--- src/rtl/icache_linefill_ctrl.sv ---
// Linefill responder for the icache MSHR: forwards linefill requests downstream,
// assembles the returning beats into a full line, writes it to the data RAM and pulses done.
module icache_linefill_ctrl #(
    parameter int MSHR_ENTRY_NUM = 8,
    parameter int WAY_NUM        = 4,
    parameter int INDEX_WIDTH    = 7,
    parameter int ADDR_WIDTH     = 32,
    parameter int BEAT_WIDTH     = 128,
    parameter int LINE_BEATS     = 4,
    localparam int ENTRY_ID_W    = $clog2(MSHR_ENTRY_NUM),
    localparam int LINE_WIDTH    = BEAT_WIDTH * LINE_BEATS
) (
    input  logic                      clk,
    input  logic                      rst_n,
    input  logic                      txreq_vld,
    output logic                      txreq_rdy,
    input  logic [ENTRY_ID_W-1:0]     txreq_entry_id,
    input  logic                      txreq_lineA,
    input  logic [ADDR_WIDTH-1:0]     txreq_addr,
    input  logic [INDEX_WIDTH-1:0]    txreq_index,
    input  logic [WAY_NUM-1:0]        txreq_way,
    output logic                      bus_req_vld,
    input  logic                      bus_req_rdy,
    output logic [ADDR_WIDTH-1:0]     bus_req_addr,
    output logic [ENTRY_ID_W:0]       bus_req_txnid,
    input  logic                      rxdat_vld,
    output logic                      rxdat_rdy,
    input  logic [ENTRY_ID_W:0]       rxdat_txnid,
    input  logic [BEAT_WIDTH-1:0]     rxdat_data,
    output logic                      dataram_wr_vld,
    input  logic                      dataram_wr_rdy,
    output logic [INDEX_WIDTH-1:0]    dataram_wr_index,
    output logic [WAY_NUM-1:0]        dataram_wr_way,
    output logic [LINE_WIDTH-1:0]     dataram_wr_data,
    output logic [MSHR_ENTRY_NUM-1:0] v_linefillA_done,
    output logic [MSHR_ENTRY_NUM-1:0] v_linefillB_done,
    output logic                      ost_empty,
    output logic                      proto_err
);

    localparam int SLOT_NUM = 2 * MSHR_ENTRY_NUM;
    localparam int CNT_W    = (LINE_BEATS > 1) ? $clog2(LINE_BEATS) : 1;

    typedef enum logic [1:0] {
        IDLE    = 2'd0,
        COLLECT = 2'd1,
        WRITE   = 2'd2
    } state_t;

    state_t                    state_q, state_d;
    logic [CNT_W-1:0]          cnt_q, cnt_d;
    logic [ENTRY_ID_W:0]       txnid_q, txnid_d;
    logic [LINE_WIDTH-1:0]     line_q, line_d;
    logic [SLOT_NUM-1:0]       slot_vld_q, slot_vld_d;
    logic [INDEX_WIDTH-1:0]    slot_idx_q [SLOT_NUM];
    logic [INDEX_WIDTH-1:0]    slot_idx_d [SLOT_NUM];
    logic [WAY_NUM-1:0]        slot_way_q [SLOT_NUM];
    logic [WAY_NUM-1:0]        slot_way_d [SLOT_NUM];
    logic                      rxdat_rdy_q, rxdat_rdy_d;
    logic                      wr_vld_q, wr_vld_d;
    logic [MSHR_ENTRY_NUM-1:0] done_a_q, done_a_d;
    logic [MSHR_ENTRY_NUM-1:0] done_b_q, done_b_d;
    logic                      proto_err_q, proto_err_d;
    logic                      ost_empty_q, ost_empty_d;

    logic [ENTRY_ID_W:0]       req_slot;
    logic                      busy;
    logic                      req_hs;
    logic                      beat_hs;

    // Request path is a pure pass-through; a busy slot holds the request off without dropping it.
    assign req_slot      = {txreq_entry_id, txreq_lineA};
    assign busy          = slot_vld_q[req_slot];
    assign bus_req_vld   = txreq_vld & ~busy;
    assign txreq_rdy     = bus_req_rdy & ~busy;
    assign bus_req_addr  = txreq_addr;
    assign bus_req_txnid = req_slot;
    assign req_hs        = txreq_vld & txreq_rdy;
    assign beat_hs       = rxdat_vld & rxdat_rdy_q;

    assign rxdat_rdy        = rxdat_rdy_q;
    assign dataram_wr_vld   = wr_vld_q;
    assign dataram_wr_index = slot_idx_q[txnid_q];
    assign dataram_wr_way   = slot_way_q[txnid_q];
    assign dataram_wr_data  = line_q;
    assign v_linefillA_done = done_a_q;
    assign v_linefillB_done = done_b_q;
    assign ost_empty        = ost_empty_q;
    assign proto_err        = proto_err_q;

    always_comb begin
        state_d     = state_q;
        cnt_d       = cnt_q;
        txnid_d     = txnid_q;
        line_d      = line_q;
        slot_vld_d  = slot_vld_q;
        slot_idx_d  = slot_idx_q;
        slot_way_d  = slot_way_q;
        rxdat_rdy_d = rxdat_rdy_q;
        wr_vld_d    = wr_vld_q;
        done_a_d    = '0;
        done_b_d    = '0;
        proto_err_d = 1'b0;

        if (req_hs) begin
            slot_vld_d[req_slot] = 1'b1;
            slot_idx_d[req_slot] = txreq_index;
            slot_way_d[req_slot] = txreq_way;
        end

        case (state_q)
            IDLE: begin
                if (beat_hs) begin
                    if (slot_vld_q[rxdat_txnid]) begin
                        txnid_d               = rxdat_txnid;
                        line_d[0 +: BEAT_WIDTH] = rxdat_data;
                        cnt_d                 = CNT_W'(1);
                        if (LINE_BEATS == 1) begin
                            state_d     = WRITE;
                            rxdat_rdy_d = 1'b0;
                            wr_vld_d    = 1'b1;
                        end else begin
                            state_d = COLLECT;
                        end
                    end else begin
                        proto_err_d = 1'b1;
                    end
                end
            end
            COLLECT: begin
                if (beat_hs) begin
                    // Beats never interleave across lines, so any other txnid is a stray.
                    if (rxdat_txnid == txnid_q) begin
                        for (int i = 0; i < LINE_BEATS; i++) begin
                            if (cnt_q == CNT_W'(i)) begin
                                line_d[i*BEAT_WIDTH +: BEAT_WIDTH] = rxdat_data;
                            end
                        end
                        if (cnt_q == CNT_W'(LINE_BEATS - 1)) begin
                            state_d     = WRITE;
                            rxdat_rdy_d = 1'b0;
                            wr_vld_d    = 1'b1;
                        end else begin
                            cnt_d = cnt_q + CNT_W'(1);
                        end
                    end else begin
                        proto_err_d = 1'b1;
                    end
                end
            end
            WRITE: begin
                if (dataram_wr_rdy) begin
                    slot_vld_d[txnid_q] = 1'b0;
                    done_a_d[txnid_q[ENTRY_ID_W:1]] = txnid_q[0];
                    done_b_d[txnid_q[ENTRY_ID_W:1]] = ~txnid_q[0];
                    wr_vld_d    = 1'b0;
                    rxdat_rdy_d = 1'b1;
                    cnt_d       = '0;
                    state_d     = IDLE;
                end
            end
            default: begin
                state_d     = IDLE;
                rxdat_rdy_d = 1'b1;
                wr_vld_d    = 1'b0;
            end
        endcase

        ost_empty_d = ~|slot_vld_d;
    end

    always_ff @(posedge clk or negedge rst_n) begin
        if (!rst_n) begin
            state_q     <= IDLE;
            cnt_q       <= '0;
            txnid_q     <= '0;
            line_q      <= '0;
            slot_vld_q  <= '0;
            for (int i = 0; i < SLOT_NUM; i++) begin
                slot_idx_q[i] <= '0;
                slot_way_q[i] <= '0;
            end
            rxdat_rdy_q <= 1'b1;
            wr_vld_q    <= 1'b0;
            done_a_q    <= '0;
            done_b_q    <= '0;
            proto_err_q <= 1'b0;
            ost_empty_q <= 1'b1;
        end else begin
            state_q     <= state_d;
            cnt_q       <= cnt_d;
            txnid_q     <= txnid_d;
            line_q      <= line_d;
            slot_vld_q  <= slot_vld_d;
            slot_idx_q  <= slot_idx_d;
            slot_way_q  <= slot_way_d;
            rxdat_rdy_q <= rxdat_rdy_d;
            wr_vld_q    <= wr_vld_d;
            done_a_q    <= done_a_d;
            done_b_q    <= done_b_d;
            proto_err_q <= proto_err_d;
            ost_empty_q <= ost_empty_d;
        end
    end

endmodule

--- config.mk ---
export PLATFORM = ihp-sg13g2
export DESIGN_NAME = icache_linefill_ctrl
export DESIGN_NICKNAME = d
export VERILOG_FILES = /design/src/rtl/icache_linefill_ctrl.sv
export SDC_FILE = /design/constraint.sdc
export NUM_CORES = 1
export LEC_CHECK = 0
export BUFFER_PORTS_ARGS = -buffer_cell sg13g2_buf_2
export CAP_MARGIN = 20
export CORE_MARGIN = 20
export CORE_UTILIZATION = 55
export DETAILED_ROUTE_END_ITERATION = 6
export PLACE_DENSITY = 0.86
export SLEW_MARGIN = 20
export SYNTH_ARGS = -nofsm -noshare
export SYNTH_HDL_FRONTEND = slang
export SYNTH_SLANG_ARGS = --single-unit
--- constraint.sdc ---
create_clock -name clk -period 2.2 [get_ports clk]
set_input_delay 0.33 -clock clk [delete_from_list [all_inputs] [get_ports clk]]
set_output_delay 0.33 -clock clk [all_outputs]
set_load 0.01 [all_outputs]
==> impl_metrics.env, run 1 <==
export IMPL_outcome="complete, but fails checks"
export IMPL_violations="max-fanout violations"
export IMPL_route_detailed_drc=0
export IMPL_die_area_um2=127200
export IMPL_fp_dieH_um=356.6
export IMPL_power_density_nw_per_um2=617.8
export IMPL_min_period_ns=2.096
export IMPL_drive_gt1_frac=0.3197
export IMPL_netlist_top_cells_count="dfrbpq_1 (732), mux2_1 (695), buf_1 (95)"
export IMPL_power_leakage_nw=2688
export IMPL_dp_cells=2688
export IMPL_grt_pass1_wl_mm=193.7
export IMPL_crit_required_ns=2.43
export IMPL_p_seq_frac=0.572
export IMPL_antenna_found_initial=0
export IMPL_syn_inst=1854
export IMPL_rr_worst_depth=10
export IMPL_relSlewSlack=0.8434
export IMPL_detailedPlacementHpwl_mm=102.1
export IMPL_ctsLongestPathBuffers=3
export IMPL_finalNetCount=2987
export IMPL_synth_cell_type_count=32
export IMPL_portBuffers=701
export IMPL_wirelength_metal2_mm=66.03
export IMPL_start_kind="flop"
export IMPL_ctsHtreeMaxLevel=4
export IMPL_synthMuxAreaShare=0.2729
export IMPL_r2r_slack_ns=0.10
export IMPL_hold_violations=0
export IMPL_p_sw_mw=8.242
export IMPL_routed_wl_metal3_mm=65.08
export IMPL_syn2layout_area_growth_pct=21.16
export IMPL_cts_reportedPaths_clkPinSlew_ns=0.02
export IMPL_ctsHoldBuffers=0
export IMPL_utilization=0.6731
export IMPL_io_pins=766
export IMPL_grt_max_degree=17
export IMPL_vias_per_cell=7.208
export IMPL_fillers=3739
export IMPL_worstReg2RegEnd="dataram_wr_data[495]"
export IMPL_power_mw=41.27
export IMPL_cp_end_kind="flop"
export IMPL_hold_depth=2
export IMPL_ir_worst_vdd_uv=7301
export IMPL_clkPwrFrac=0.277
export IMPL_seq_area_frac_synth=0.6504
export IMPL_routed_wl_mm=138.5
export IMPL_start_util=0.5556
export IMPL_syn_area_per_cell_um2=29.74
export IMPL_diodes=0
export IMPL_synth_comb_area_leader="multiplexers"
export IMPL_synth_net_count=2039
export IMPL_synth_top_area_frac=0.6504
export IMPL_maxCapViolations=0
export IMPL_path_class="flop to flop"
export IMPL_cts_tree="done"
export IMPL_row_count=83
export IMPL_reg2reg_from="txnid_q[0]"
export IMPL_synthTopCellsByArea="dfrbpq_1 (65%), mux2_1 (23%), mux4_1 (4.4%), buf_8 (1.6%), buf_1 (1.3%)"
export IMPL_clock_latency_ns=0.36
export IMPL_synth_xor_xnor_area_share=0.001053
export IMPL_die_x_um=356.6
export IMPL_worst_slew_pin_slew_ns=0.3928
export IMPL_synth_area_um2=55130
export IMPL_yosysWarnings=1
export IMPL_vias=20230
export IMPL_first_pass_iters=7
export IMPL_crit_arrival_ns=2.32
export IMPL_fin_setup_tns_ns=0
export IMPL_drv_fanout=1
export IMPL_finalSetupViolCount=0
export IMPL_drtIter0Drc=1271
export IMPL_cts_root_buf="buf_16"
export IMPL_synth_seq_cells=732
export IMPL_swShare=0.1997
export IMPL_path_max_fanout=8
export IMPL_p_int_mw=33.03
export IMPL_overflow=0
export IMPL_routabilityCongestion=0.6577
export IMPL_grt_pass1_vias=20710
export IMPL_hp_start="rxdat_data[109]"
export IMPL_synth_top_area_cell="dfrbpq_1"
export IMPL_cts_buffers=109
export IMPL_hp_class="input pin to flop"
export IMPL_ant_nets=0
export IMPL_metal4_length_mm=6.347
export IMPL_synth_compound_area_frac=0.005627
export IMPL_track_usage=0.1365
export IMPL_fmax_mhz=477.2
export IMPL_fin_crit_sh=0.9525
export IMPL_stdcell_count=2806
export IMPL_synthSimpleGateAreaFrac=0.01836
export IMPL_slew_violations=0
export IMPL_core_um2=99240
export IMPL_synthFlopType="dfrbpq_1"
export IMPL_skew_ns=0.02551
export IMPL_nWellTaps=0
export IMPL_wl_per_cell_um=49.34
export IMPL_yosysMostFrequentCell="dfrbpq_1"
export IMPL_p_comb_frac=0.151
export IMPL_setup_worst_path_start="txnid_q[0]"
export IMPL_numClockSinks=732
export IMPL_holdPathEnd="dataram_wr_data[109]"
power by group through the flow:
stage	registers [mW]	clock network [mW]	logic [mW]
after floorplan	23.5	0	2.75
after global placement	23.5	0	5.88
after detailed placement	23.6	0	6.05
after CTS	23.5	11.4	6.22
after global routing	23.8	11.8	6.57
final	23.6	11.4	6.24
final cells by class:
type | instances | area (um2) | area share
clock buffer | 114 | 5149 | 0.07708
clock inverter | 1 | 5.443 | 0.00008148
inverter | 37 | 201.4 | 0.003015
multi-input combinational | 893 | 16430 | 0.2459
sequential | 732 | 35860 | 0.5368
timing repair buffer | 1029 | 9157 | 0.1371
flip-flops by register name (all words and copies together) (netlist names), 2 cells and up:
| signal | cells |
|---|---|
| dataram_wr_data | 512 |
| slot_idx_q | 112 |
| slot_way_q | 64 |
| slot_vld_q | 16 |
| v_linefillA_done | 8 |
| v_linefillB_done | 8 |
| txnid_q | 4 |
| cnt_q | 2 |
| state_q | 2 |
what timing repair did:
action,in CTS,in global routing
pin swaps,0,1
endpoints found under the setup margin,19,20
resized for setup,4,9
setup buffers,0,3
cell usage in the layout, fill, tap and decap left out, types with 2 or more instances in the layout:
master / count
a21o_1: 6
a21oi_1: 4
and2_1: 3
buf_1: 249
buf_16: 113
buf_2: 753
buf_4: 13
buf_8: 15
dfrbpq_1: 732
inv_1: 38
mux2_1: 695
mux4_1: 64
nand2_1: 7
nand2b_1: 5
nand3_1: 3
nand3b_1: 3
nand4_1: 8
nor2_1: 9
nor2b_1: 17
nor3_1: 15
nor4_1: 7
o21ai_1: 19
or2_1: 3
or3_1: 2
or4_1: 13
xor2_1: 4
stage by stage:
step / hold slack [ns] / worst slack [ns] / instance area, um2
finish: 0.1974 / 0.1045 / 66800
global route: 0.09766 / -0.04591 / 66800
CTS: 0.1130 / 0.02068 / 66760
detailed placement: 0.2954 / -0.2650 / 61600
global placement: 0.2817 / 0.2521 / 61570
floorplan: 0.2912 / 0.6194 / 55130
metal layers:
layer	part of all wire	global-route usage
Metal2	0.48	0.3181
Metal3	0.47	0.2270
Metal4	0.046	0.007649
Metal5	0.0072	0.002521
logic make-up after synthesis:
| family | count (synthesis) |
|---|---|
| AND/OR/NAND/NOR | 99 |
| AO/OA/AOI/OAI | 31 |
| flip-flops | 732 |
| multiplexers | 759 |
| XOR/XNOR | 4 |
| buffers and inverters | 229 |
worst max-delay path, cell delays in order, from the launching register on:
cell and delay [ns]:
dfrbpq_1 0.27, xor2_1 0.12, nor4_2 0.25, nand3_1 0.14, buf_2 0.13, nor2_2 0.18, buf_8 0.14, buf_2 0.18
buf_8 0.12, buf_1 0.22, mux2_1 0.22
worst max-delay path by stage:
stage / endpoint / slack [ns] / depth (start not counted)
6_report: dataram_wr_data[495] / 0.10 / 10
4_1_cts: dataram_wr_index[3] / 0.02 / 5
2_1_floorplan: dataram_wr_data[128] / 0.62 / 10
3_5_place_dp: dataram_wr_data[492] / -0.27 / 10
5_1_grt: dataram_wr_data[492] / -0.05 / 10
3_3_place_gp: dataram_wr_data[330] / 0.25 / 9
(Power assumes the default switching activity.)
==> run 2, diff against run 1 <==
Settings changed: ABC_AREA from default to 1.
==> run 2 against run 1 <==
- the run still ends with max-fanout violations unresolved
- register-to-register slack better by 0.20 ns
- area after synthesis is essentially flat
- maximum frequency grew 2.3%
- first-iteration DRC count is 66% higher
- critical path depth decreased by 2
- clock power is essentially flat
- global-route usage up 1.2 points
- critical path type is now flop to primary output
- critical endpoint is now dataram_wr_index[2]
==> impl_metrics.env, run 2 <==
export IMPL_violations="max-fanout violations"
export IMPL_skew_ns=0.02701
export IMPL_path_cells="nor2_1, buf_2, buf_2, a221oi_1, nor2_1, nor3_1, o21ai_1, buf_2"
export IMPL_timing_critical_path_buf_inv=3
export IMPL_rr_worst_depth=7
export IMPL_synthTopCellsByArea="dfrbpq_1 (65%), o21ai_1 (9.6%), nand2_1 (7.6%), mux2_1 (4.3%), buf_4 (2.5%)"
export IMPL_ctsHtreeMaxLevel=4
export IMPL_finalSetupViolCount=0
export IMPL_cts_tree="done"
export IMPL_seq_area_frac_synth=0.6500
export IMPL_cpMostUsedCell="buf_2"
export IMPL_routabilityCongestion=0.7167
export IMPL_worstReg2RegEnd="dataram_wr_data[258]"
export IMPL_syn_inst=2824
export IMPL_crit_arrival_ns=1.72
export IMPL_stdcell_count=3855
export IMPL_yosysMostFrequentCell="dfrbpq_1"
export IMPL_cts_reportedPaths_clkPinSlew_ns=0.02
export IMPL_start_util=0.5559
export IMPL_wl_per_cell_um=39.24
export IMPL_vias_per_cell=6.819
export IMPL_track_usage=0.1489
export IMPL_layout_commonest_cell="buf_2"
export IMPL_route_detailed_drc=0
export IMPL_yosysWarnings=1
export IMPL_hold_violations=0
export IMPL_synthFlopType="dfrbpq_1"
export IMPL_grt_pass1_wl_mm=214.1
export IMPL_worst_path_stages=8
export IMPL_synth_top_area_frac=0.6500
export IMPL_outcome="complete, but fails checks"
export IMPL_start_kind="flop"
export IMPL_io_pins=766
export IMPL_drive_gt1_frac=0.2482
export IMPL_synth_cell_type_count=28
export IMPL_cp_top_family="buffers and inverters"
export IMPL_numClockSinks=732
export IMPL_syn2layout_area_growth_pct=22.32
export IMPL_slew_violations=0
export IMPL_drv_fanout=1
export IMPL_synth_net_count=3009
export IMPL_maxCapViolations=0
export IMPL_synth_top_area_cell="dfrbpq_1"
export IMPL_antenna_found_initial=0
export IMPL_grt_max_degree=17
export IMPL_power_density_nw_per_um2=635.7
export IMPL_portBuffers=701
export IMPL_cp_endpoint="dataram_wr_index[2]"
export IMPL_hp_class="input pin to flop"
export IMPL_synth_seq_cells=732
export IMPL_reg2reg_from="txnid_q[2]"
export IMPL_cp_end_kind="primary output"
export IMPL_routed_wl_mm=151.3
export IMPL_grt_pass1_vias=25370
export IMPL_fp_dieH_um=356.7
export IMPL_clock_latency_ns=0.36
export IMPL_slowest_delay_ns=0.26
export IMPL_fin_crit_sh=0.9311
export IMPL_netlist_top_cells_count="dfrbpq_1 (732), o21ai_1 (585), nand2_1 (576)"
export IMPL_setup_worst_path_start="txnid_q[1]"
export IMPL_core_um2=99240
export IMPL_syn_area_per_cell_um2=19.53
export IMPL_cts_root_buf="buf_16"
export IMPL_crit_required_ns=1.87
export IMPL_dp_cells=3738
export IMPL_layout_common_cells="buf_2 (748), dfrbpq_1 (731), o21ai_1 (585)"
export IMPL_cts_buffers=109
export IMPL_diodes=0
export IMPL_fmax_mhz=488.2
export IMPL_r2r_slack_ns=0.30
export IMPL_utilization=0.6799
export IMPL_row_count=83
export IMPL_critPathSlowestCell="dfrbpq_1"
export IMPL_largest_reg_flops=512
export IMPL_finalNetCount=4037
export IMPL_min_period_ns=2.048
export IMPL_rsz0062_at_grt="true"
export IMPL_power_leakage_nw=2609
export IMPL_drtIter0Drc=2113
export IMPL_ir_worst_vdd_uv=17930
export IMPL_ant_nets=0
export IMPL_holdWs_ns=0.1814
export IMPL_path_max_fanout=8
export IMPL_die_x_um=356.7
export IMPL_detailedPlacementHpwl_mm=114.0
export IMPL_synth_area_um2=55170
export IMPL_path_class="flop to primary output"
export IMPL_relSlewSlack=0.8717
export IMPL_first_pass_iters=5
export IMPL_ctsLongestPathBuffers=3
export IMPL_worst_slew_pin_slew_ns=0.3218
export IMPL_overflow=0
export IMPL_die_area_um2=127200
export IMPL_nWellTaps=0
export IMPL_vias=26290
export IMPL_ctsHoldBuffers=0
==> run 2: worst reg2reg max path, stage by stage (launching register included) <==
cell and delay, ns:
dfrbpq_1 0.26, xor2_1 0.15, nor4_2 0.28, nand4_1 0.23, buf_1 0.28, buf_1 0.25, buf_1 0.20, o21ai_1 0.12
==> run 2: power by group <==
part           switching (mW)  internal (mW)
Combinational            4.69           2.94
Clock                    3.94           7.46
Sequential               1.46           22.4
Total                    10.1           32.8
==> run 2: worst min-delay path by stage <==
stage	start	to	slack, ns	cells past startpoint
global route	rxdat_data[123]	dataram_wr_data[507]	0.09	3
floorplan	slot_idx_q[13]	slot_idx_q[13]	0.27	2
finish	txreq_index[0]	slot_idx_q[63]	0.18	3
detailed placement	dataram_wr_data[255]	dataram_wr_data[255]	0.28	2
CTS	txreq_index[0]	slot_idx_q[63]	0.13	3
global placement	dataram_wr_data[435]	dataram_wr_data[435]	0.27	2
==> run 2: layer usage <==
layer | vias up | part of all wire | track usage | routed length (um)
Metal1 | 11950 | - | - | -
Metal2 | 12670 | 0.44 | 0.3320 | 66240
Metal3 | 1588 | 0.47 | 0.2515 | 71450
Metal4 | 83 | 0.077 | 0.01526 | 11720
Metal5 | - | 0.012 | 0.005250 | 1866
==> run 2: kinds of logic after synthesis <==
| group | count (synthesis) | synth area share |
|---|---|---|
| AO/OA/AOI/OAI | 704 | 0.1219 |
| AND/OR/NAND/NOR | 779 | 0.1077 |
| XOR/XNOR | 4 | 0.001052 |
| buffers and inverters | 473 | 0.07597 |
| multiplexers | 132 | 0.04341 |
| flip-flops | 732 | 0.6500 |
==> run 2: metrics by stage <==
step	instance area [um2]	worst slack (ns)	setup TNS [ns]	power [mW]
after floorplan	55170	0.6459	0	26.80
after global placement	62220	0.2093	0	30.76
after detailed placement	62220	0.1356	0	31.06
after CTS	67380	0.003354	0	42.62
after global routing	67480	-0.002808	-0.002808	44.00
final	67480	0.1516	0	42.90
==> run 2: area by class of cell <==
class | count | area [um2]
Clock inverter | 1 | 10.89
Sequential cell | 732 | 35860
Timing Repair Buffer | 1170 | 10080
Fill cell | 3946 | 31760
Inverter | 220 | 1223
Clock buffer | 113 | 5126
Multi-Input combinational cell | 1619 | 15180
==> run 2: timing repair <==
action	in CTS	in global routing
pin swaps	0	1
setup endpoints to repair	9	11
resized for setup	6	16
setup buffers	0	3
